This design was run with modified .lib files in place of the original ASAP7 PDK's. Gate delays, capacitances and power were changed (see the excerpt below), so these are not the results of the original ASAP7. The PDK's .lef, .gds and wire RC files are unchanged.

**src/rtl/xpar_uart.sv**
```systemverilog
// rtl/xpar_uart.sv - memory-mapped 8N1 UART with TX FIFO, RX holding register and baud divisor
module xpar_uart #(
    parameter int DATA_W      = 32,
    parameter int ADDR_W      = 13,
    parameter int TX_DEPTH    = 4,
    parameter int DEFAULT_DIV = 434
) (
    input  logic              clk,
    input  logic              rst,
    input  logic [ADDR_W-2:0] par_addr,
    input  logic [DATA_W-1:0] par_wdata,
    input  logic              par_we,
    input  logic              par_re,
    output logic [DATA_W-1:0] par_rdata,
    output logic              uart_tx,
    input  logic              uart_rx,
    output logic              rx_irq
);
    localparam int AW = $clog2(TX_DEPTH);

    typedef enum logic [1:0] {TX_IDLE, TX_START, TX_DATA, TX_STOP} tx_state_t;
    typedef enum logic [2:0] {RX_IDLE, RX_START, RX_DATA, RX_STOP, RX_WAIT} rx_state_t;

    logic [1:0]    reg_sel;
    logic          wr_tx, wr_status, wr_div, rd_rx;
    logic [15:0]   div_reg;

    logic [7:0]    fifo_mem [TX_DEPTH];
    logic [AW-1:0] wr_ptr, rd_ptr;
    logic [AW:0]   fifo_cnt;
    logic          fifo_full, fifo_empty, fifo_push;

    tx_state_t     tx_state, tx_state_n;
    logic [15:0]   tx_cnt, tx_div;
    logic [7:0]    tx_shift;
    logic [2:0]    tx_bit;
    logic          tx_tick, tx_pop, tx_line_n, tx_busy;

    rx_state_t     rx_state, rx_state_n;
    logic          rx_s1, rx_sync;
    logic [15:0]   rx_cnt, rx_div;
    logic [7:0]    rx_shift, rx_byte;
    logic [2:0]    rx_bit;
    logic          rx_tick, rx_half_tick, rx_done_ok, rx_done_bad;
    logic          rx_valid, overrun, frame_err;

    logic          unused_bits;
    assign unused_bits = ^{par_addr[ADDR_W-2:2], par_wdata[DATA_W-1:16]};

    assign reg_sel   = par_addr[1:0];
    assign wr_tx     = par_we && (reg_sel == 2'd0);
    assign wr_status = par_we && (reg_sel == 2'd2);
    assign wr_div    = par_we && (reg_sel == 2'd3);
    assign rd_rx     = par_re && (reg_sel == 2'd1);

    assign fifo_full  = (fifo_cnt == (AW+1)'(TX_DEPTH));
    assign fifo_empty = (fifo_cnt == '0);
    // A pop on the same edge frees a slot, so a push into a full FIFO still lands
    assign fifo_push  = wr_tx && (!fifo_full || tx_pop);

    always_ff @(posedge clk) begin
        if (rst) begin
            wr_ptr   <= '0;
            rd_ptr   <= '0;
            fifo_cnt <= '0;
        end else begin
            if (fifo_push) begin
                fifo_mem[wr_ptr] <= par_wdata[7:0];
                wr_ptr           <= wr_ptr + 1'b1;
            end
            if (tx_pop)
                rd_ptr <= rd_ptr + 1'b1;
            case ({fifo_push, tx_pop})
                2'b10:   fifo_cnt <= fifo_cnt + 1'b1;
                2'b01:   fifo_cnt <= fifo_cnt - 1'b1;
                default: fifo_cnt <= fifo_cnt;
            endcase
        end
    end

    assign tx_tick = (tx_cnt == tx_div - 16'd1);
    assign tx_busy = (tx_state != TX_IDLE) || !fifo_empty;

    always_comb begin
        tx_state_n = tx_state;
        tx_pop     = 1'b0;
        tx_line_n  = uart_tx;
        case (tx_state)
            TX_IDLE: if (!fifo_empty) begin
                tx_pop     = 1'b1;
                tx_state_n = TX_START;
                tx_line_n  = 1'b0;
            end
            TX_START: if (tx_tick) begin
                tx_state_n = TX_DATA;
                tx_line_n  = tx_shift[0];
            end
            TX_DATA: if (tx_tick) begin
                if (tx_bit == 3'd7) begin
                    tx_state_n = TX_STOP;
                    tx_line_n  = 1'b1;
                end else begin
                    tx_line_n  = tx_shift[1];
                end
            end
            TX_STOP: if (tx_tick) begin
                if (!fifo_empty) begin
                    tx_pop     = 1'b1;
                    tx_state_n = TX_START;
                    tx_line_n  = 1'b0;
                end else begin
                    tx_state_n = TX_IDLE;
                end
            end
            default: tx_state_n = TX_IDLE;
        endcase
    end

    always_ff @(posedge clk) begin
        if (rst) begin
            tx_state <= TX_IDLE;
            uart_tx  <= 1'b1;
            tx_cnt   <= '0;
            tx_div   <= 16'(DEFAULT_DIV);
            tx_shift <= '0;
            tx_bit   <= '0;
        end else begin
            tx_state <= tx_state_n;
            uart_tx  <= tx_line_n;
            if (tx_pop) begin
                tx_shift <= fifo_mem[rd_ptr];
                tx_div   <= div_reg;
                tx_cnt   <= '0;
                tx_bit   <= '0;
            end else if (tx_state != TX_IDLE) begin
                if (tx_tick) begin
                    tx_cnt <= '0;
                    if (tx_state == TX_DATA) begin
                        tx_shift <= {1'b0, tx_shift[7:1]};
                        tx_bit   <= tx_bit + 3'd1;
                    end
                end else begin
                    tx_cnt <= tx_cnt + 16'd1;
                end
            end
        end
    end

    assign rx_tick      = (rx_cnt == rx_div - 16'd1);
    assign rx_half_tick = (rx_cnt == (rx_div >> 1) - 16'd1);

    always_comb begin
        rx_state_n  = rx_state;
        rx_done_ok  = 1'b0;
        rx_done_bad = 1'b0;
        case (rx_state)
            RX_IDLE:  if (!rx_sync) rx_state_n = RX_START;
            RX_START: if (rx_half_tick) rx_state_n = rx_sync ? RX_IDLE : RX_DATA;
            RX_DATA:  if (rx_tick && rx_bit == 3'd7) rx_state_n = RX_STOP;
            RX_STOP: if (rx_tick) begin
                rx_state_n  = RX_WAIT;
                rx_done_ok  = rx_sync;
                rx_done_bad = !rx_sync;
            end
            RX_WAIT:  if (rx_sync) rx_state_n = RX_IDLE;
            default:  rx_state_n = RX_IDLE;
        endcase
    end

    always_ff @(posedge clk) begin
        if (rst) begin
            rx_s1    <= 1'b1;
            rx_sync  <= 1'b1;
            rx_state <= RX_IDLE;
            rx_cnt   <= '0;
            rx_div   <= 16'(DEFAULT_DIV);
            rx_shift <= '0;
            rx_bit   <= '0;
        end else begin
            rx_s1    <= uart_rx;
            rx_sync  <= rx_s1;
            rx_state <= rx_state_n;
            case (rx_state)
                RX_IDLE: begin
                    rx_cnt <= '0;
                    rx_bit <= '0;
                    rx_div <= div_reg;
                end
                RX_START: rx_cnt <= rx_half_tick ? 16'd0 : rx_cnt + 16'd1;
                RX_DATA, RX_STOP: begin
                    if (rx_tick) begin
                        rx_cnt <= '0;
                        if (rx_state == RX_DATA) begin
                            rx_shift <= {rx_sync, rx_shift[7:1]};
                            rx_bit   <= rx_bit + 3'd1;
                        end
                    end else begin
                        rx_cnt <= rx_cnt + 16'd1;
                    end
                end
                default: rx_cnt <= '0;
            endcase
        end
    end

    // A completing byte outranks a same-edge RXDATA read, and never counts as overrun then
    always_ff @(posedge clk) begin
        if (rst) begin
            rx_valid  <= 1'b0;
            overrun   <= 1'b0;
            frame_err <= 1'b0;
            rx_byte   <= '0;
            div_reg   <= 16'(DEFAULT_DIV);
        end else begin
            if (rx_done_ok) begin
                rx_valid <= 1'b1;
                rx_byte  <= rx_shift;
            end else if (rd_rx) begin
                rx_valid <= 1'b0;
            end
            if (rx_done_ok && rx_valid && !rd_rx)
                overrun <= 1'b1;
            else if (wr_status && par_wdata[3])
                overrun <= 1'b0;
            if (rx_done_bad)
                frame_err <= 1'b1;
            else if (wr_status && par_wdata[4])
                frame_err <= 1'b0;
            if (wr_div)
                div_reg <= (par_wdata[15:0] < 16'd2) ? 16'd2 : par_wdata[15:0];
        end
    end

    always_comb begin
        par_rdata = '0;
        case (reg_sel)
            2'd1:    par_rdata[8:0]  = {rx_valid, rx_byte};
            2'd2:    par_rdata[4:0]  = {frame_err, overrun, rx_valid, fifo_full, tx_busy};
            2'd3:    par_rdata[15:0] = div_reg;
            default: par_rdata       = '0;
        endcase
    end

    assign rx_irq = rx_valid;

endmodule

```
**config.mk**
```make
export PLATFORM = asap7
export DESIGN_NAME = xpar_uart
export DESIGN_NICKNAME = d
export VERILOG_FILES = /design/src/rtl/xpar_uart.sv
export SDC_FILE = /design/constraint.sdc
export NUM_CORES = 1
export LEC_CHECK = 0
export ABC_CLOCK_PERIOD_IN_PS = 648
export BUFFER_PORTS_ARGS = -buffer_cell BUFx2_ASAP7_75t_R
export CORE_MARGIN = 1.5
export CORE_UTILIZATION = 60
export CORNER = TC
export DETAILED_ROUTE_END_ITERATION = 8
export GPL_TIMING_DRIVEN = 0
export PLACE_DENSITY = 0.81
export SYNTH_ARGS = -nofsm -noshare
export SYNTH_HDL_FRONTEND = slang
export SYNTH_SLANG_ARGS = --single-unit
export TC_NLDM_LIB_FILES = /design/modified/asap7sc7p5t_AO_RVT_TT_nldm_211120.lib /design/modified/asap7sc7p5t_INVBUF_RVT_TT_nldm_220122.lib /design/modified/asap7sc7p5t_OA_RVT_TT_nldm_211120.lib /design/modified/asap7sc7p5t_SIMPLE_RVT_TT_nldm_211120.lib /design/modified/asap7sc7p5t_SEQ_RVT_TT_nldm_220123.lib
```
**constraint.sdc**
```tcl
# times in ps, capacitances in fF
create_clock -name clk -period 648 [get_ports clk]
set_clock_uncertainty 15 [all_clocks]
set_input_delay 129.6 -clock clk [delete_from_list [all_inputs] [get_ports clk]]
set_output_delay 129.6 -clock clk [all_outputs]
set_load 5 [all_outputs]
```
**asap7_excerpts/config.mk**
```make
# From asap7/config.mk (excerpt)
# A value set with ?= is a default, which the design's own settings replace.
export DONT_USE_CELLS          = *x1p*_ASAP7* *xp*_ASAP7*
export DONT_USE_CELLS          += SDF* ICG*
export PLACE_DENSITY ?= 0.60
export MIN_ROUTING_LAYER       ?= M2
export MIN_CLK_ROUTING_LAYER   ?= M4
export MAX_ROUTING_LAYER       ?= M7
```
**asap7_excerpts/tech.lef**
```lef
# From asap7/lef/asap7_tech_1x_201209.lef (excerpt)
LAYER M2
  TYPE ROUTING ;
  DIRECTION HORIZONTAL ;
  WIDTH 0.018 ;
  PITCH 0.045 0.036 ;
END M2
LAYER M3
  TYPE ROUTING ;
  DIRECTION VERTICAL ;
  PITCH 0.036 ;
  WIDTH 0.018 ;
END M3
LAYER M4
  TYPE ROUTING ;
  DIRECTION HORIZONTAL ;
  PITCH 0.048 ;
  WIDTH 0.024 ;
END M4
LAYER M5
  TYPE ROUTING ;
  DIRECTION VERTICAL ;
  PITCH 0.048 ;
  WIDTH 0.024 ;
END M5
LAYER M6
  TYPE ROUTING ;
  DIRECTION HORIZONTAL ;
  PITCH 0.064 ;
  WIDTH 0.032 ;
END M6
LAYER M7
  TYPE ROUTING ;
  DIRECTION VERTICAL ;
  PITCH 0.064 ;
  WIDTH 0.032 ;
  TYPE ROUTING ;
  DIRECTION VERTICAL ;
END M7
# From asap7/lef/asap7sc7p5t_28_R_1x_220121a.lef (excerpt)
SITE asap7sc7p5t
  CLASS CORE ;
  SIZE 0.054 BY 0.270 ;
END asap7sc7p5t
```
**asap7_excerpts/setRC.tcl**
```tcl
# From asap7/setRC.tcl (excerpt)
# Resistance in kohm and capacitance in fF, per um of wire. Final timing uses extracted values instead.
set_layer_rc -layer M2 -resistance 4.62311E-02 -capacitance 1.84542E-01
set_layer_rc -layer M3 -resistance 3.63251E-02 -capacitance 1.53955E-01
set_layer_rc -layer M4 -resistance 2.03083E-02 -capacitance 1.89434E-01
set_layer_rc -layer M5 -resistance 1.93005E-02 -capacitance 1.71593E-01
set_layer_rc -layer M6 -resistance 1.18619E-02 -capacitance 1.76146E-01
set_layer_rc -layer M7 -resistance 1.25311E-02 -capacitance 1.47030E-01
set_wire_rc -signal -resistance 3.23151E-02 -capacitance 1.73323E-01
set_wire_rc -clock -resistance 5.13971E-02 -capacitance 1.44549E-01
```
**asap7_excerpts/modified/cells.lib**
```liberty
/* Modified .lib (not the original ASAP7 values) */
/* Excerpt of the modified library that the flow read. It holds, for a selection of cell families,
   the type with the most total area after synthesis of run 1. It also covers part of the worst
   setup path after layout of run 1. Delay tables are given for some arcs of that path, cut to the
   rows and columns near its slews and loads. Where several tables fit an arc's edges, the slowest
   sets its delay; tables that set no delay on this path are left out. The other tables are samples,
   cut to their first index points. All files have the units and conditions of the first. Everything
   else is left out. */
/* /design/modified/asap7sc7p5t_AO_RVT_TT_nldm_211120.lib (modified) */
library (asap7sc7p5t_AO_RVT_TT_nldm_211120) {
  delay_model : table_lookup;
  capacitive_load_unit (1,ff);
  leakage_power_unit : "1pW";
  time_unit : "1ps";
  voltage_unit : "1V";
  nom_voltage : 0.7;
  lu_table_template (delay_template_7x7_x1) {
    variable_1 : input_net_transition;
    variable_2 : total_output_net_capacitance;
  }
  cell (AO21x1_ASAP7_75t_R) {
    area : 0.08748;
    leakage_power () {
      value : 92.2131;
    }
    pin (Y) {
      direction : output;
      function : "(A1 * A2) + (B)";
      max_capacitance : 46.08;
      timing () {
        related_pin : "A1";
        timing_sense : positive_unate;
        timing_type : combinational;
        cell_rise (delay_template_7x7_x1) {
          index_1 ("5, 10, 20");
          index_2 ("0.72, 1.44");
          values ( \
            "18.1748, 21.742", \
            "19.3824, 22.9479", \
            "21.6008, 25.17" \
          );
        }
      }
    }
    pin (A1) {
      direction : input;
      capacitance : 0.422579;
      rise_capacitance : 0.422579;
      fall_capacitance : 0.416084;
    }
    pin (A2) {
      direction : input;
      capacitance : 0.433215;
      rise_capacitance : 0.433215;
      fall_capacitance : 0.432904;
    }
    pin (B) {
      direction : input;
      capacitance : 0.43376;
      rise_capacitance : 0.429028;
      fall_capacitance : 0.43376;
    }
  }
}
/* /design/modified/asap7sc7p5t_INVBUF_RVT_TT_nldm_220122.lib (modified) */
library (asap7sc7p5t_INVBUF_RVT_TT_nldm_211120) {
  lu_table_template (delay_template_7x7_x1) {
    variable_1 : input_net_transition;
    variable_2 : total_output_net_capacitance;
  }
  power_lut_template (power_template_7x7_x1) {
    variable_1 : input_transition_time;
    variable_2 : total_output_net_capacitance;
  }
  cell (BUFx2_ASAP7_75t_R) {
    area : 0.0729;
    leakage_power () {
      value : 109.141;
    }
    pin (Y) {
      direction : output;
      function : "A";
      max_capacitance : 92.16;
      internal_power () {
        related_pin : "A";
        rise_power (power_template_7x7_x1) {
          index_1 ("5, 10");
          index_2 ("1.44, 2.88, 5.76");
          values ( \
            "0.137296, 0.143862, 0.149791", \
            "0.134417, 0.140438, 0.147152" \
          );
        }
      }
    }
    pin (A) {
      direction : input;
      capacitance : 0.384681;
      rise_capacitance : 0.384681;
      fall_capacitance : 0.384646;
    }
  }
  cell (BUFx3_ASAP7_75t_R) {
    area : 0.08748;
    pin (Y) {
      direction : output;
      function : "A";
      max_capacitance : 92.16;
      timing () {
        related_pin : "A";
        timing_sense : positive_unate;
        timing_type : combinational;
        cell_rise (delay_template_7x7_x1) {
          index_1 ("5, 10, 20");
          index_2 ("2.88, 5.76, 11.52");
          values ( \
            "26.9694, 33.3857, 45.3571", \
            "29.6447, 36.0571, 48.042", \
            "34.6113, 40.9807, 52.837" \
          );
        }
      }
    }
    pin (A) {
      direction : input;
      capacitance : 0.453305;
      rise_capacitance : 0.453305;
      fall_capacitance : 0.453288;
    }
  }
  cell (INVx1_ASAP7_75t_R) {
    area : 0.04374;
    leakage_power () {
      value : 40.927;
    }
    pin (Y) {
      direction : output;
      function : "!A";
      max_capacitance : 46.08;
      timing () {
        related_pin : "A";
        timing_sense : negative_unate;
        timing_type : combinational;
        cell_rise (delay_template_7x7_x1) {
          index_1 ("5, 10, 20");
          index_2 ("0.72, 1.44, 2.88");
          values ( \
            "7.18344, 10.2349, 16.1985", \
            "9.04733, 12.0805, 18.0054", \
            "12.0569, 15.8793, 22.0112" \
          );
        }
      }
    }
    pin (A) {
      direction : input;
      capacitance : 0.458747;
      rise_capacitance : 0.458747;
      fall_capacitance : 0.458539;
    }
  }
}
/* /design/modified/asap7sc7p5t_OA_RVT_TT_nldm_211120.lib (modified) */
library (asap7sc7p5t_OA_RVT_TT_nldm_211120) {
  lu_table_template (delay_template_7x7_x1) {
    variable_1 : input_net_transition;
    variable_2 : total_output_net_capacitance;
  }
  cell (OA211x2_ASAP7_75t_R) {
    area : 0.11664;
    leakage_power () {
      value : 91.8987;
    }
    pin (Y) {
      direction : output;
      function : "(A1 * B * C) + (A2 * B * C)";
      max_capacitance : 92.16;
    }
    pin (A1) {
      direction : input;
      capacitance : 0.366069;
      rise_capacitance : 0.362342;
      fall_capacitance : 0.366069;
    }
    pin (A2) {
      direction : input;
      capacitance : 0.387681;
      rise_capacitance : 0.387488;
      fall_capacitance : 0.387681;
    }
    pin (B) {
      direction : input;
      capacitance : 0.295359;
      rise_capacitance : 0.295359;
      fall_capacitance : 0.290662;
    }
    pin (C) {
      direction : input;
      capacitance : 0.303341;
      rise_capacitance : 0.303341;
      fall_capacitance : 0.296892;
    }
  }
  cell (OA21x2_ASAP7_75t_R) {
    area : 0.10206;
    pin (Y) {
      direction : output;
      function : "(A1 * B) + (A2 * B)";
      max_capacitance : 92.16;
      timing () {
        related_pin : "A1";
        timing_sense : positive_unate;
        timing_type : combinational;
        cell_fall (delay_template_7x7_x1) {
          index_1 ("20, 40");
          index_2 ("1.44, 2.88");
          values ( \
            "32.0629, 36.0912", \
            "37.397, 41.4533" \
          );
        }
      }
    }
    pin (A1) {
      direction : input;
      capacitance : 0.416013;
      rise_capacitance : 0.410359;
      fall_capacitance : 0.416013;
    }
    pin (A2) {
      direction : input;
      capacitance : 0.438668;
      rise_capacitance : 0.437943;
      fall_capacitance : 0.438668;
    }
    pin (B) {
      direction : input;
      capacitance : 0.42949;
      rise_capacitance : 0.42949;
      fall_capacitance : 0.423833;
    }
  }
}
/* /design/modified/asap7sc7p5t_SIMPLE_RVT_TT_nldm_211120.lib (modified) */
library (asap7sc7p5t_SIMPLE_RVT_TT_nldm_211120) {
  lu_table_template (delay_template_7x7_x1) {
    variable_1 : input_net_transition;
    variable_2 : total_output_net_capacitance;
  }
  power_lut_template (power_template_7x7_x1) {
    variable_1 : input_transition_time;
    variable_2 : total_output_net_capacitance;
  }
  cell (AND2x2_ASAP7_75t_R) {
    area : 0.08748;
    pin (Y) {
      direction : output;
      function : "(A * B)";
      max_capacitance : 92.16;
      timing () {
        related_pin : "A";
        timing_sense : positive_unate;
        timing_type : combinational;
        cell_rise (delay_template_7x7_x1) {
          index_1 ("40, 80");
          index_2 ("1.44, 2.88, 5.76");
          values ( \
            "27.2787, 30.9766, 37.4294", \
            "32.8403, 36.6965, 43.2006" \
          );
        }
      }
    }
    pin (A) {
      direction : input;
      capacitance : 0.367328;
      rise_capacitance : 0.367328;
      fall_capacitance : 0.357278;
    }
    pin (B) {
      direction : input;
      capacitance : 0.400005;
      rise_capacitance : 0.399779;
      fall_capacitance : 0.400005;
    }
  }
  cell (AND3x1_ASAP7_75t_R) {
    area : 0.08748;
    leakage_power () {
      value : 69.5244;
    }
    pin (Y) {
      direction : output;
      function : "(A * B * C)";
      max_capacitance : 46.08;
    }
    pin (A) {
      direction : input;
      capacitance : 0.448214;
      rise_capacitance : 0.447718;
      fall_capacitance : 0.448214;
    }
    pin (B) {
      direction : input;
      capacitance : 0.420291;
      rise_capacitance : 0.420291;
      fall_capacitance : 0.411237;
    }
    pin (C) {
      direction : input;
      capacitance : 0.41974;
      rise_capacitance : 0.41974;
      fall_capacitance : 0.409851;
    }
  }
  cell (NAND2x1_ASAP7_75t_R) {
    area : 0.08748;
    leakage_power () {
      value : 43.793;
    }
    pin (Y) {
      direction : output;
      function : "(!A) + (!B)";
      max_capacitance : 46.08;
      timing () {
        related_pin : "B";
        timing_sense : negative_unate;
        timing_type : combinational;
        cell_rise (delay_template_7x7_x1) {
          index_1 ("40, 80");
          index_2 ("0.72, 1.44, 2.88");
          values ( \
            "23.9975, 30.3916, 40.3464", \
            "32.6061, 41.4403, 54.9261" \
          );
        }
      }
      internal_power () {
        related_pin : "B";
        rise_power (power_template_7x7_x1) {
          index_1 ("5, 10, 20");
          index_2 ("0.72, 1.44");
          values ( \
            "0.12991, 0.135077", \
            "0.124799, 0.128848", \
            "0.119743, 0.122824" \
          );
        }
      }
    }
    pin (A) {
      direction : input;
      capacitance : 0.910968;
      rise_capacitance : 0.910968;
      fall_capacitance : 0.877653;
    }
    pin (B) {
      direction : input;
      capacitance : 0.911105;
      rise_capacitance : 0.909736;
      fall_capacitance : 0.911105;
    }
  }
  cell (NOR2x1_ASAP7_75t_R) {
    area : 0.08748;
    leakage_power () {
      value : 42.6727;
    }
    pin (Y) {
      direction : output;
      function : "(!A * !B)";
      max_capacitance : 46.08;
      timing () {
        related_pin : "A";
        timing_sense : negative_unate;
        timing_type : combinational;
        cell_rise (delay_template_7x7_x1) {
          index_1 ("5, 10");
          index_2 ("0.72, 1.44, 2.88");
          values ( \
            "11.8701, 15.4584, 22.5274", \
            "13.7931, 17.4097, 24.5155" \
          );
        }
      }
    }
    pin (A) {
      direction : input;
      capacitance : 0.730993;
      rise_capacitance : 0.703532;
      fall_capacitance : 0.730993;
    }
    pin (B) {
      direction : input;
      capacitance : 0.742541;
      rise_capacitance : 0.742541;
      fall_capacitance : 0.740738;
    }
  }
  cell (OR3x1_ASAP7_75t_R) {
    area : 0.08748;
    leakage_power () {
      value : 51.369;
    }
    pin (Y) {
      direction : output;
      function : "(A) + (B) + (C)";
      max_capacitance : 46.08;
    }
    pin (A) {
      direction : input;
      capacitance : 0.425886;
      rise_capacitance : 0.425886;
      fall_capacitance : 0.424377;
    }
    pin (B) {
      direction : input;
      capacitance : 0.398205;
      rise_capacitance : 0.390055;
      fall_capacitance : 0.398205;
    }
    pin (C) {
      direction : input;
      capacitance : 0.398411;
      rise_capacitance : 0.389501;
      fall_capacitance : 0.398411;
    }
  }
  cell (OR5x1_ASAP7_75t_R) {
    area : 0.11664;
    pin (Y) {
      direction : output;
      function : "(A) + (B) + (C) + (D) + (E)";
      max_capacitance : 46.08;
      timing () {
        related_pin : "C";
        timing_sense : positive_unate;
        timing_type : combinational;
        cell_fall (delay_template_7x7_x1) {
          index_1 ("10, 20, 40");
          index_2 ("0.72, 1.44");
          values ( \
            "51.6341, 56.9256", \
            "54.0093, 59.3176", \
            "58.5262, 63.8627" \
          );
        }
      }
    }
    pin (A) {
      direction : input;
      capacitance : 0.371996;
      rise_capacitance : 0.371996;
      fall_capacitance : 0.371014;
    }
    pin (B) {
      direction : input;
      capacitance : 0.33816;
      rise_capacitance : 0.329872;
      fall_capacitance : 0.33816;
    }
    pin (C) {
      direction : input;
      capacitance : 0.336964;
      rise_capacitance : 0.328439;
      fall_capacitance : 0.336964;
    }
    pin (D) {
      direction : input;
      capacitance : 0.337418;
      rise_capacitance : 0.32907;
      fall_capacitance : 0.337418;
    }
    pin (E) {
      direction : input;
      capacitance : 0.36428;
      rise_capacitance : 0.355326;
      fall_capacitance : 0.36428;
    }
  }
  cell (TIELOx1_ASAP7_75t_R) {
    area : 0.04374;
    leakage_power () {
      value : 1.14236;
    }
    pin (L) {
      direction : output;
      function : "0";
    }
  }
  cell (XNOR2x2_ASAP7_75t_R) {
    area : 0.16038;
    leakage_power () {
      value : 160.845;
    }
    pin (Y) {
      direction : output;
      function : "(A * B) + (!A * !B)";
      max_capacitance : 92.16;
      timing () {
        related_pin : "B";
        timing_sense : negative_unate;
        timing_type : combinational;
        when : "!A";
        cell_fall (delay_template_7x7_x1) {
          index_1 ("10, 20, 40");
          index_2 ("1.44, 2.88");
          values ( \
            "53.4197, 58.8504", \
            "57.3573, 62.8245", \
            "63.2427, 68.7027" \
          );
        }
      }
    }
    pin (A) {
      direction : input;
      capacitance : 0.797577;
      rise_capacitance : 0.794082;
      fall_capacitance : 0.797577;
    }
    pin (B) {
      direction : input;
      capacitance : 0.771085;
      rise_capacitance : 0.771085;
      fall_capacitance : 0.685331;
    }
  }
}
/* /design/modified/asap7sc7p5t_SEQ_RVT_TT_nldm_220123.lib (modified) */
library (asap7sc7p5t_SEQ_RVT_TT_nldm_220123) {
  lu_table_template (delay_template_7x7) {
    variable_1 : input_net_transition;
    variable_2 : total_output_net_capacitance;
  }
  power_lut_template (passive_power_template_7x1) {
    variable_1 : input_transition_time;
  }
  cell (DFFHQNx1_ASAP7_75t_R) {
    area : 0.2916;
    leakage_power () {
      value : 96.4895;
    }
    pin (QN) {
      direction : output;
      function : "IQN";
      max_capacitance : 46.08;
      timing () {
        related_pin : "CLK";
        timing_sense : non_unate;
        timing_type : rising_edge;
        cell_rise (delay_template_7x7) {
          index_1 ("20, 40");
          index_2 ("0.72, 1.44");
          values ( \
            "46.6826, 51.0745", \
            "51.5434, 55.9372" \
          );
        }
      }
    }
    pin (CLK) {
      direction : input;
      capacitance : 0.450999;
      rise_capacitance : 0.450744;
      fall_capacitance : 0.450999;
      internal_power () {
        when : "(!D * !QN)";
        fall_power (passive_power_template_7x1) {
          index_1 ("5, 10");
          values ( \
            "0.499238, 0.496252" \
          );
        }
      }
    }
    pin (D) {
      direction : input;
      capacitance : 0.530881;
      rise_capacitance : 0.530881;
      fall_capacitance : 0.527921;
    }
    ff (IQN,IQNN) {
      clocked_on : "CLK";
      next_state : "!D";
    }
  }
}
```
Results with the modified .lib:
# == Word level (Yosys, flattened, before mapping) ==
# Memories as Yosys holds them, arrays and structs flattened. A register that Yosys moved wholly into a read port is not among the register bits.
# Index checks and enable logic that the tools add are counted.
# op_classes
addsub,11
magnitude_cmp,1
n_eq_ne,30
muxes,54
n_reduce_logical,38
# ops
operator,count
16-bit two-way mux,4
16-bit == test,3
16-bit by 1-bit adder with 16-bit output (second input constant),2
8-bit two-way mux,4
16-bit case mux with 2 select lines,1
16-bit by 1-bit subtractor with 16-bit output (second input constant),2
2-bit != test (second input constant),12
1-bit two-way mux,21
3-bit two-way mux,7
2-bit nonzero test,9
16-bit by 2-bit < comparator with 1-bit output (second input constant),1
2-bit two-way mux,8
15-bit by 1-bit subtractor with 16-bit output (second input constant),1
3-bit case mux with 5 select lines,1
5-bit case mux with 3 select lines,1
3-bit AND reduction,5
3-bit == test (second input constant),4
3-bit case mux with 2 select lines,2
2-bit == test (second input constant),5
1-bit logical AND,10
5-bit AND reduction,2
3-bit by 1-bit adder with 3-bit output (second input constant),3
2-bit case mux with 4 select lines,1
4-bit case mux with 2 select lines,1
13 further kinds,24
# totals
regBits,128
mem_bits_rw,32
word_cells,156
n_memories,1
# mem_list
name,words,width,read_ports,rd_clocked_by_memory_dff,write_ports,line_no,rtl
fifo_mem,4,8,1,1,1,28,logic [7:0] fifo_mem [TX_DEPTH];

# == Logic depth before layout (Yosys ltp) ==
# Gate-level depths: netlist of run 1.
# depth
depth_word,9
ltp_mapped,13
ltp_nobuf,8

# == Worst setup path after synthesis of run 1 ==
# OpenSTA, ideal clock, no wires.
# synth_timing
path_type,register to register
start,reg rx_div[5]
end,reg rx_byte[0]
setup_time_ps,5.0
arrival_ps,537.1
t_required_ps,627.9
setup_slack_ps,90.8
path_stages_with_launch,13
n_path_buf,5
period_less_slack_ps,557.2
path_cell_list,DFFHQNx1 BUFx2 AND4x1 AND4x1 XNOR2x2 OR3x1 OR5x1 BUFx6f OR5x1 BUFx6f BUFx12f OA211x2 BUFx6f
# synth_between
elab_chain_cells,4
# synth_lines
item,line_no,rtl
start: declaration,41,"logic [15:0] rx_cnt, rx_div;"
start signal: assignment,176,rx_div <= 16'(DEFAULT_DIV);
start signal: assignment,187,rx_div <= div_reg;
16-bit by 1-bit subtractor with 16-bit output,149,assign rx_tick = (rx_cnt == rx_div - 16'd1);
16-bit == test,149,
1-bit two-way mux,160,RX_STOP: if (rx_tick) begin
1-bit two-way mux,156,case (rx_state)
end signal: assignment,217,rx_byte <= rx_shift;
end: declaration,42,"logic [7:0] rx_shift, rx_byte;"
# No other way between the ends.
# A chain may end at the register's enable or synchronous reset.

# == Final worst setup path of run 1 ==
# layout_timing
start,reg tx_div[1]
end,reg tx_div[2]
# layout_between
elab_chain_cells,4
# layout_lines
item,line_no,rtl
start: declaration,34,"logic [15:0] tx_cnt, tx_div;"
start signal: assignment,124,tx_div <= 16'(DEFAULT_DIV);
start signal: assignment,132,tx_div <= div_reg;
16-bit by 1-bit subtractor with 16-bit output,81,assign tx_tick = (tx_cnt == tx_div - 16'd1);
16-bit == test,81,
1-bit two-way mux,106,TX_STOP: if (tx_tick) begin
1-bit case mux with 2 select lines,88,case (tx_state)
# No other way between the ends.

# == Use of the excerpt's cells after synthesis of run 1 ==
# synth_cells_by_type
cell,count,area_um2
DFFHQNx1,162,47.239
BUFx2,183,13.341
NAND2x1,132,11.547
OA211x2,82,9.564
XNOR2x2,47,7.538
OA21x2,59,6.022
OR3x1,68,5.949
INVx1,113,4.943
AND3x1,55,4.811
AO21x1,41,3.587
NOR2x1,34,2.974
AND2x2,33,2.887
OR5x1,18,2.100
BUFx3,14,1.225
TIELOx1,1,0.044
other types (25),182,23.663
total,1224,147.433

# == Worst setup path after layout of run 1, arc by arc ==
# Loads are pin plus wire capacitance. Wire resistance can move a delay away from a plain table lookup.
# layout_launch
path_type,register to register
launch_clk_at_ps,123.4
# layout_path_arcs
cell,pins,edges,wire_delay_in_ps,input_slew_ps,fanout,load_cap_fF,arc_delay_ps
DFFHQNx1,CLK -> QN,rise -> rise,0.0,26.4,1,0.53,47.0
BUFx3,A -> Y,rise -> rise,0.1,14.1,7,5.89,38.1
AND5x2,B -> Y,rise -> rise,0.7,33.2,9,6.86,54.1
AND2x2,A -> Y,rise -> rise,1.2,41.8,3,1.93,28.8
XNOR2x2,B -> Y,rise -> fall,0.1,14.7,1,0.54,51.9
OA211x2,A1 -> Y,fall -> fall,0.0,13.7,2,1.18,38.3
OR5x1,C -> Y,fall -> fall,0.1,16.7,1,0.92,54.6
BUFx3,A -> Y,fall -> fall,0.1,20.4,10,7.38,44.8
OA21x2,A1 -> Y,fall -> fall,1.6,34.1,1,0.57,33.4
BUFx3,A -> Y,fall -> fall,0.1,10.3,7,4.40,34.1
BUFx2,A -> Y,fall -> fall,0.8,23.3,10,9.48,59.1
NAND2x1,B -> Y,fall -> rise,1.2,58.8,1,0.56,26.4
OA211x2,B -> Y,rise -> rise,0.0,27.6,1,0.44,34.2
BUFx2,A -> Y,rise -> rise,0.0,12.6,1,0.56,27.0
# layout_capture
arrival_ps,701.3
t_required_ps,741.8
setup_slack_ps,40.5

Results with the modified .lib:
==> results of run 1 <==
[per-layer routing]
| layer | GRT usage, % | wire, um | vias to the layer above |
|---|---|---|---|
| M7 | 0 | 0 | - |
| M6 | 0 | 0 | 0 |
| M5 | 1.76 | 54 | 0 |
| M4 | 2.22 | 293 | 68 |
| M3 | 19.9 | 1400 | 594 |
| M2 | 24.4 | 1140 | 5640 |
| M1 | - | - | 4123 |
[power by group]
| group | switching (W) | internal [W] | total, W |
|---|---|---|---|
| registers | 0.0000345 | 0.000322 | 0.000356 |
| clock network | 0.000129 | 0.000108 | 0.000237 |
| logic | 0.000152 | 0.000165 | 0.000317 |
| total | 0.000316 | 0.000594 | 0.000911 |
[cell families (layout without fill, tap and decap cells)]
family | after synthesis | in the layout
AO/OA/AOI/OAI | 240 | 240
XOR/XNOR | 70 | 70
buffers and inverters | 332 | 402
flip-flops | 162 | 162
other | 1 | 16
AND/OR/NAND/NOR | 419 | 419
[worst paths after layout]
check        cells past startpoint  slack [ps]  startpoint         to
max                             13          40   tx_div[1]  tx_div[2]
max reg2reg                     13          40   tx_div[1]  tx_div[2]
min                              1          30       rx_s1    rx_sync
min reg2reg                      1          30       rx_s1    rx_sync
[area by class of cell]
class / instances / area, um2
fillers: 1275 / 79.1
repair buffers: 38 / 2.77
multi-input cells: 729 / 77.6
tie cells: 16 / 0.700
plain buffers: 219 / 17.6
clock inverters: 14 / 4.24
inverters: 113 / 4.94
well taps: 114 / 3.32
flip-flops and latches: 162 / 47.2
clock buffers: 18 / 3.46
[cell usage in the layout (no fill, tap or decap), drive strengths merged, types with 18 or more instances in the layout]
master	synthesis	routed
OR3	68	68
NAND2	132	132
OR5	18	18
DFFHQN	162	162
OR4	18	18
OR2	23	23
AND3	55	55
BUF	219	275
AO21	41	41
OA21	59	59
AND2	33	33
XNOR2	52	52
AND4	21	21
INV	113	115
OA211	82	82
XOR2	18	18
NOR2	34	34
[per-stage QoR]
step	hold slack, ps	instances	utilization, %	total power [W]
final	30.3	1423	67.2	0.000911
after global routing	33.9	1423	67.2	0.000941
after CTS	31.7	1423	67.2	0.000911
after detailed placement	32.0	1391	64.0	0.000681
after global placement	30.9	1391	64.0	0.000678
after floorplan	29.8	1239	-	0.000636
[worst max-delay path: cells and delay by family (launching register included)]
family	cells	cell delay, ps
AOI/OAI and AO/OA	3	106
xor gates and xnor gates	1	52
DFF	1	47
buffers and inverters	5	203
and+or+nand+nor	4	164
==> flow_summary.yaml, run 1 <==
sta:
  worstMarginPinSlew_ps: 102
  max_freq_ghz: 1.65
  drv_slew: 0
  setup_viol: 0
  rsz0062_at_grt: "no"
  hold_violations: 0
  worst_slack_ps: 40.5
  finalCritPeriodShare_pct: 93.8
  relSlewSlack_pct: 68.0
  final.setup.tns_ps: 0
  period_minus_slack_ps: 608
yosys:
  seq_area_frac_synth_pct: 32.0
  synth_cell_types: 40
  synth.most_common_cell: "BUFx2"
  ys_warn_count: 1
  synthTopCellsByArea: "DFFHQNx1, BUFx2, NAND2x1"
  synth_comb_area_leader: "simple AND/OR/NAND/NOR gates"
  synthXorXnorAreaFrac_pct: 7.66
  synth-seq-cells: 162
  syn_inst: 1224
  ys.flop_type: "DFFHQNx1"
  synth_top_area_share_pct: 32.0
  synth_area_leader_cell: "DFFHQNx1"
  synthArstFlopShare_pct: 0
  yosys.area_share.adder_pct: 0
  syn_avg_cell_area_um2: 0.120
  synthSimpleGateAreaFrac_pct: 26.2
  synth-compound-area-share_pct: 18.7
  syn_area_um2: 147
  synth.top_cells.by_count: "BUFx2, DFFHQNx1, NAND2x1"
placement:
  numPortBuffers: 38
  placed_cell_area_um2: 154
  hpwl_um: 2160
  gp_congestion: 0.575
  dp_slack_ps: 52.3
detailed_routing:
  viasPerCell: 7.33
  wirelength_um: 2890
  drt_iter0_drc: 231
  antenna_left: 0
  num_vias: 10400
  dr.pass1.iters: 4
  drt-wirelength-per-cell_um: 2.03
  drc: 0
cts:
  max-clock-path-buffers: 2
  numCtsBuffers: 17
  clock-sinks: 162
  cts_tree: "done"
  htree_levels: 4
  clk_pin_slew_ps: 30
  clock_latency_ps: 126
  cts_post_setup_buffers_inserted: 0
  post_cts_resized: 0
  cts_hold_buf: 0
  clockRootBuffer: "BUFx4"
final_layout:
  nNetsFinal: 1345
  syn_to_final_growth_pct: 9.80
  largest_register: "fifo_mem"
  layout-drive-gt1-share_pct: 42.7
  final_area_um2: 162
  largest_register_ffs: 32
  diodes: 0
global_route:
  grt_pass1_vias: 9259
  grt_use_total_pct: 9.95
  grt_pass1_wl_um: 4530
  grt_max_degree: 18
  globalRouteOverflowTotal: 0
power:
  leakagePower_nw: 101
  p_per_area_nw_per_um2: 5630
  peakVddDrop_mv: 3.06
die:
  fp.dieArea_um2: 349
  coreArea_um2: 241
  initial_core_util_pct: 61.2
  die_h_um: 18.7
  io_pins: 83
  num_rows: 57
  die_w_um: 18.7
setup_path:
  critPathMaxStageDelay_ps: 59
  required_ps: 742
  crit_top_cell: "BUFx3"
  cp_slowest_cell: "BUFx2"
  cp-end-kind: "flop"
  worstSetupStartpointType: "flop"
  critPathMaxFanout: 10
  crit_path_cell_trace: "BUFx3 > AND5x2 > AND2x2 > XNOR2x2 > OA211x2 > OR5x1 > BUFx3 > OA21x2 > BUFx3 > BUFx2 > NAND2x1 > OA211x2 > BUFx2"
  cp_data_arrival_time_ps: 701
  critPathKind: "flop to flop"
min_path:
  worstHoldPathType: "flop to flop"
status:
  outcome: "finished clean"
run:
  drv_cap: 0
Note: power is estimated with default switching activity, not from simulation.
==> inputs of run 2 (changes only) <==
--- a/config.mk
+++ b/config.mk
@@ -8,11 +8,11 @@
 export ABC_CLOCK_PERIOD_IN_PS = 648
 export BUFFER_PORTS_ARGS = -buffer_cell BUFx2_ASAP7_75t_R
 export CORE_MARGIN = 1.5
-export CORE_UTILIZATION = 60
+export CORE_UTILIZATION = 61
 export CORNER = TC
 export DETAILED_ROUTE_END_ITERATION = 8
 export GPL_TIMING_DRIVEN = 0
-export PLACE_DENSITY = 0.81
+export PLACE_DENSITY = 0.82
 export SYNTH_ARGS = -nofsm -noshare
 export SYNTH_HDL_FRONTEND = slang
 export SYNTH_SLANG_ARGS = --single-unit
Results with the modified .lib:
==> run 2 against run 1 <==
  * Non-clock buffer count unchanged
  * Worst hold slack improved by 0.42 ps
  * Setup slack improved by 4.9 ps
  * Final cell count stayed put
  * Via count fell by 0.81%
  * Combinational power hardly changed
  * Wire length is 1.0% lower
  * Critical path type unchanged
  * Largest power group unchanged
  * Highest routed layer unchanged
==> flow_summary.yaml, run 2 (synthesis gave the netlist of run 1 again) <==
cts:
  clock_latency_ps: 124
  max-clock-path-buffers: 2
  post_cts_resized: 0
  clock-sinks: 162
  htree_levels: 4
  clockRootBuffer: "BUFx4"
  cts_tree: "done"
  clk_pin_slew_ps: 27
  cts_post_setup_buffers_inserted: 0
  cts_hold_buf: 0
  numCtsBuffers: 17
sta:
  final.setup.tns_ps: 0
  period_minus_slack_ps: 603
  setup_viol: 0
  worstMarginPinSlew_ps: 103
  finalCritPeriodShare_pct: 93.0
  hold_violations: 0
  max_freq_ghz: 1.66
  relSlewSlack_pct: 67.9
  drv_slew: 0
  rsz0062_at_grt: "no"
final_layout:
  largest_register: "fifo_mem"
  largest_register_ffs: 32
  syn_to_final_growth_pct: 9.45
  final_common_cell: "BUFx2"
  nNetsFinal: 1345
  layout-drive-gt1-share_pct: 42.7
  instances_no_fill: 1423
  layout_common_cells: "BUFx2, DFFHQNx1, NAND2x1"
  fillerInstances: 1253
  diodes: 0
setup_path:
  critPathMaxStageDelay_ps: 61
  crit_top_cell: "BUFx6f"
  cp_num_buf_inv: 5
  critPathKind: "flop to flop"
  required_ps: 751
  worstSetupStartpointType: "flop"
  critPathMaxFanout: 10
  r2r_start: "rx_div[3]"
  crit_path_cell_trace: "BUFx3 > AND4x1 > AND4x1 > XNOR2x2 > OR3x1 > OR5x1 > BUFx6f > OR5x1 > BUFx6f > BUFx12f > OA211x2 > BUFx6f"
  path_delay_family: "simple AND/OR/NAND/NOR gates"
  cp_slowest_cell: "OR5x1"
  cp_data_arrival_time_ps: 705
  cp-end-kind: "flop"
  crit_path_start: "rx_div[3]"
detailed_routing:
  viasPerCell: 7.27
  drt_iter0_drc: 235
  drc: 0
  wirelength_um: 2860
  dr.pass1.iters: 4
  drt-wirelength-per-cell_um: 2.01
  antenna_left: 0
  num_vias: 10300
placement:
  numPortBuffers: 38
  dp.cells: 1391
  gp_congestion: 0.584
  hpwl_um: 2160
global_route:
  grt_pass1_wl_um: 4550
  globalRouteOverflowTotal: 0
  grt_pass1_vias: 9246
  grt_max_degree: 17
  grt_use_total_pct: 10.0
power:
  p_per_area_nw_per_um2: 5580
  peakVddDrop_mv: 3.09
  leakagePower_nw: 100
min_path:
  worstHoldStart: "rx_s1"
  worstHoldPathType: "flop to flop"
run:
  drv_cap: 0
die:
  num_rows: 57
  die_h_um: 18.5
  coreArea_um2: 239
  fp.dieArea_um2: 344
  initial_core_util_pct: 61.8
  die_w_um: 18.5
  io_pins: 83
status:
  outcome: "finished clean"
[run 2: cell types whose count changed in the layout (fill, tap and decap cells not counted), sizes merged]
cell | before | now
INV | 115 | 118
CKINVDC | 12 | 10
BUF | 275 | 274
[run 2: final cells by class]
type	count	area (um2)	share of cell area (%)
tie cells	16	0.700	0.434
clock inverters	15	3.82	2.37
flip-flops and latches	162	47.2	29.3
plain buffers	219	17.6	10.9
repair buffers	38	2.77	1.72
inverters	113	4.94	3.06
clock buffers	17	3.37	2.09
well taps	114	3.32	2.06
multi-input cells	729	77.6	48.1
[run 2: worst paths after layout]
check	endpoint	slack, ps	cells after the start
worst min-delay path	rx_sync	31	1
worst min register to register	rx_sync	31	1
worst max-delay path	rx_byte[1]	45	12
worst max register to register	rx_byte[1]	45	12
[run 2: per-layer routing]
metal / track usage [%] / wire, um / vias to the layer above
M1: - / - / 4122
M2: 24.6 / 1140 / 5546
M3: 19.8 / 1380 / 620
M4: 2.58 / 309 / 53
M5: 1.56 / 34 / 0
M6: 0 / 0 / 0
M7: 0 / 0 / -
[run 2: worst register-to-register path, stage by stage, from the launching register on]
cell	delay (ps)
DFFHQNx1	47
BUFx3	41
AND4x1	51
AND4x1	45
XNOR2x2	61
OR3x1	34
OR5x1	61
BUFx6f	39
OR5x1	58
BUFx6f	40
BUFx12f	38
OA211x2	39
BUFx6f	28
[run 2: report_power, final]
part	internal, W	switching [W]
Combinational	0.000165	0.000153
Clock	0.000103	0.000123
Sequential	0.000322	0.0000343
[run 2: stage by stage]
stage | cell area (um2) | total power (W) | utilization [%] | setup WS (ps) | hold slack [ps]
2_1_floorplan | 148 | 0.000636 | - | 90.8 | 29.8
3_3_place_gp | 154 | 0.000677 | 64.6 | 56.1 | 30.0
3_5_place_dp | 154 | 0.000681 | 64.6 | 55.9 | 30.9
4_1_cts | 161 | 0.000900 | 67.7 | 46.1 | 30.8
5_1_grt | 161 | 0.000931 | 67.7 | 32.9 | 32.2
6_report | 161 | 0.000901 | 67.7 | 45.4 | 30.8
==> inputs of run 3 (changes only) <==
--- a/config.mk
+++ b/config.mk
@@ -8,11 +8,13 @@
 export ABC_CLOCK_PERIOD_IN_PS = 648
 export BUFFER_PORTS_ARGS = -buffer_cell BUFx2_ASAP7_75t_R
 export CORE_MARGIN = 1.5
-export CORE_UTILIZATION = 61
+export CORE_UTILIZATION = 62
 export CORNER = TC
+export CTS_BUF_LIST = BUFx4_ASAP7_75t_R
 export DETAILED_ROUTE_END_ITERATION = 8
 export GPL_TIMING_DRIVEN = 0
-export PLACE_DENSITY = 0.82
+export PLACE_DENSITY = 0.84
+export RECOVER_POWER = 25
 export SYNTH_ARGS = -nofsm -noshare
 export SYNTH_HDL_FRONTEND = slang
 export SYNTH_SLANG_ARGS = --single-unit
Results with the modified .lib:
==> run 3 against run 2 <==
  * Power fell by 5.9%
  * Non-clock buffer count did not move
  * Sequential power barely moved
  * Wire length barely moved
  * Critical path type unchanged
  * Largest power group unchanged
==> flow_summary.yaml, run 3 (synthesis gave the netlist of run 1 again) <==
detailed_routing:
  num_vias: 10400
  drc: 0
  viasPerCell: 7.33
  drt_iter0_drc: 278
  drt-wirelength-per-cell_um: 2.01
  dr.pass1.iters: 4
  antenna_left: 0
  wirelength_um: 2860
die:
  num_rows: 56
  die_w_um: 18.4
  die_h_um: 18.4
  initial_core_util_pct: 63.4
  fp.dieArea_um2: 339
  io_pins: 83
  coreArea_um2: 233
power:
  leakagePower_nw: 97.6
  p_per_area_nw_per_um2: 5320
  seq_power_share_pct: 41.9
  power_w: 0.000848
  switching_share_pct: 36.1
  p_int_w: 0.000542
  comb_power_share_pct: 37.4
  clkPwrFrac_pct: 20.7
  p_switching_w: 0.000306
  peakVddDrop_mv: 3.40
setup_path:
  r2r_cells: 12
  critPathKind: "flop to flop"
  cp_data_arrival_time_ps: 723
  required_ps: 752
  critPathMaxStageDelay_ps: 62
  critPathMaxFanout: 10
  worstSetupStartpointType: "flop"
  crit_top_cell: "BUFx6f"
  cp-end-kind: "flop"
  crit_path_cell_trace: "BUFx2 > AND4x1 > AND4x1 > XNOR2x2 > OR3x1 > OR5x1 > BUFx6f > OR5x1 > BUFx6f > BUFx12f > OA211x2 > BUFx6f"
  cp_slowest_cell: "OR5x1"
sta:
  drv_slew: 0
  max_freq_ghz: 1.62
  hold_violations: 0
  relSlewSlack_pct: 66.8
  setup_viol: 0
  rsz0062_at_grt: "no"
  period_minus_slack_ps: 619
  finalCritPeriodShare_pct: 95.5
  worstMarginPinSlew_ps: 106
  final.setup.tns_ps: 0
  worst_slack_ps: 29.3
cts:
  max-clock-path-buffers: 2
  htree_levels: 4
  clk_pin_slew_ps: 46
  cts_post_setup_buffers_inserted: 0
  clockRootBuffer: "BUFx4"
  clock-sinks: 162
  cts_hold_buf: 0
  post_cts_resized: 0
  clock_latency_ps: 121
  numCtsBuffers: 17
  cts_tree: "done"
final_layout:
  nNetsFinal: 1345
  diodes: 0
  largest_register_ffs: 32
  syn_to_final_growth_pct: 8.20
  layout_common_cells: "BUFx2, DFFHQNx1, NAND2x1"
  fillerInstances: 1253
  layout-drive-gt1-share_pct: 42.7
  instances_no_fill: 1420
  largest_register: "fifo_mem"
  final_area_um2: 160
  final_common_cell: "BUFx2"
min_path:
  hold_depth: 1
  worstHoldPathType: "flop to flop"
global_route:
  grt_use_total_pct: 10.1
  grt_pass1_wl_um: 4550
  grt_max_degree: 17
  grt_pass1_vias: 9405
  globalRouteOverflowTotal: 0
placement:
  dp.cells: 1389
  gp_congestion: 0.599
  numPortBuffers: 38
  dp_slack_ps: 52.7
  hpwl_um: 2150
  placed_cell_area_um2: 154
run:
  drv_cap: 0
status:
  outcome: "finished clean"
[run 3: changes by cell type in the layout (fill, tap and decap cells not counted), sizes merged]
| cell | delta |
|---|---|
| INV | -1 |
[run 3: power groups by stage]
stage	clock, W	combinational, W	sequential [W]
2_1_floorplan	0	0.000274	0.000361
3_3_place_gp	0	0.000310	0.000367
3_5_place_dp	0	0.000314	0.000368
4_1_cts	0.000176	0.000316	0.000355
5_1_grt	0.000186	0.000334	0.000359
6_report	0.000175	0.000317	0.000356
[run 3: per-stage QoR]
step	util [%]	hold slack, ps
after floorplan	-	29.8
after global placement	66.2	30.0
after detailed placement	66.2	30.4
after CTS	68.6	30.4
after global routing	68.6	33.1
final	68.6	30.8
[run 3: final cells by class]
class	instances	area (um2)	area share, %
multi-input cells	729	77.6	48.6
flip-flops and latches	162	47.2	29.6
plain buffers	219	17.5	11.0
inverters	113	4.94	3.10
clock inverters	14	3.76	2.36
well taps	112	3.27	2.05
repair buffers	38	2.77	1.74
clock buffers	17	1.74	1.09
tie cells	16	0.700	0.439
[run 3: routing by layer]
layer	vias to the layer above	GRT usage [%]	wire length (um)
M7	-	0	0
M3	588	20.4	1390
M1	4121	-	-
M2	5661	24.4	1120
M4	43	2.59	309
M5	0	1.67	39
M6	0	0	0
[run 3: final timing paths]
kind                  start          to  slack, ps
hold / removal        rx_s1     rx_sync         31
setup reg to reg  rx_div[3]  rx_byte[1]         29
hold reg to reg       rx_s1     rx_sync         31
setup / recovery  rx_div[3]  rx_byte[1]         29
[run 3: worst max-delay path, delay by kind of cell, from the launching register on]
kind	cells	cell delay [ps]
AOI/OAI and AO/OA	1	39
xor gates and xnor gates	1	61
buffers and inverters	5	193
DFF	1	51
and+or+nand+nor	5	256
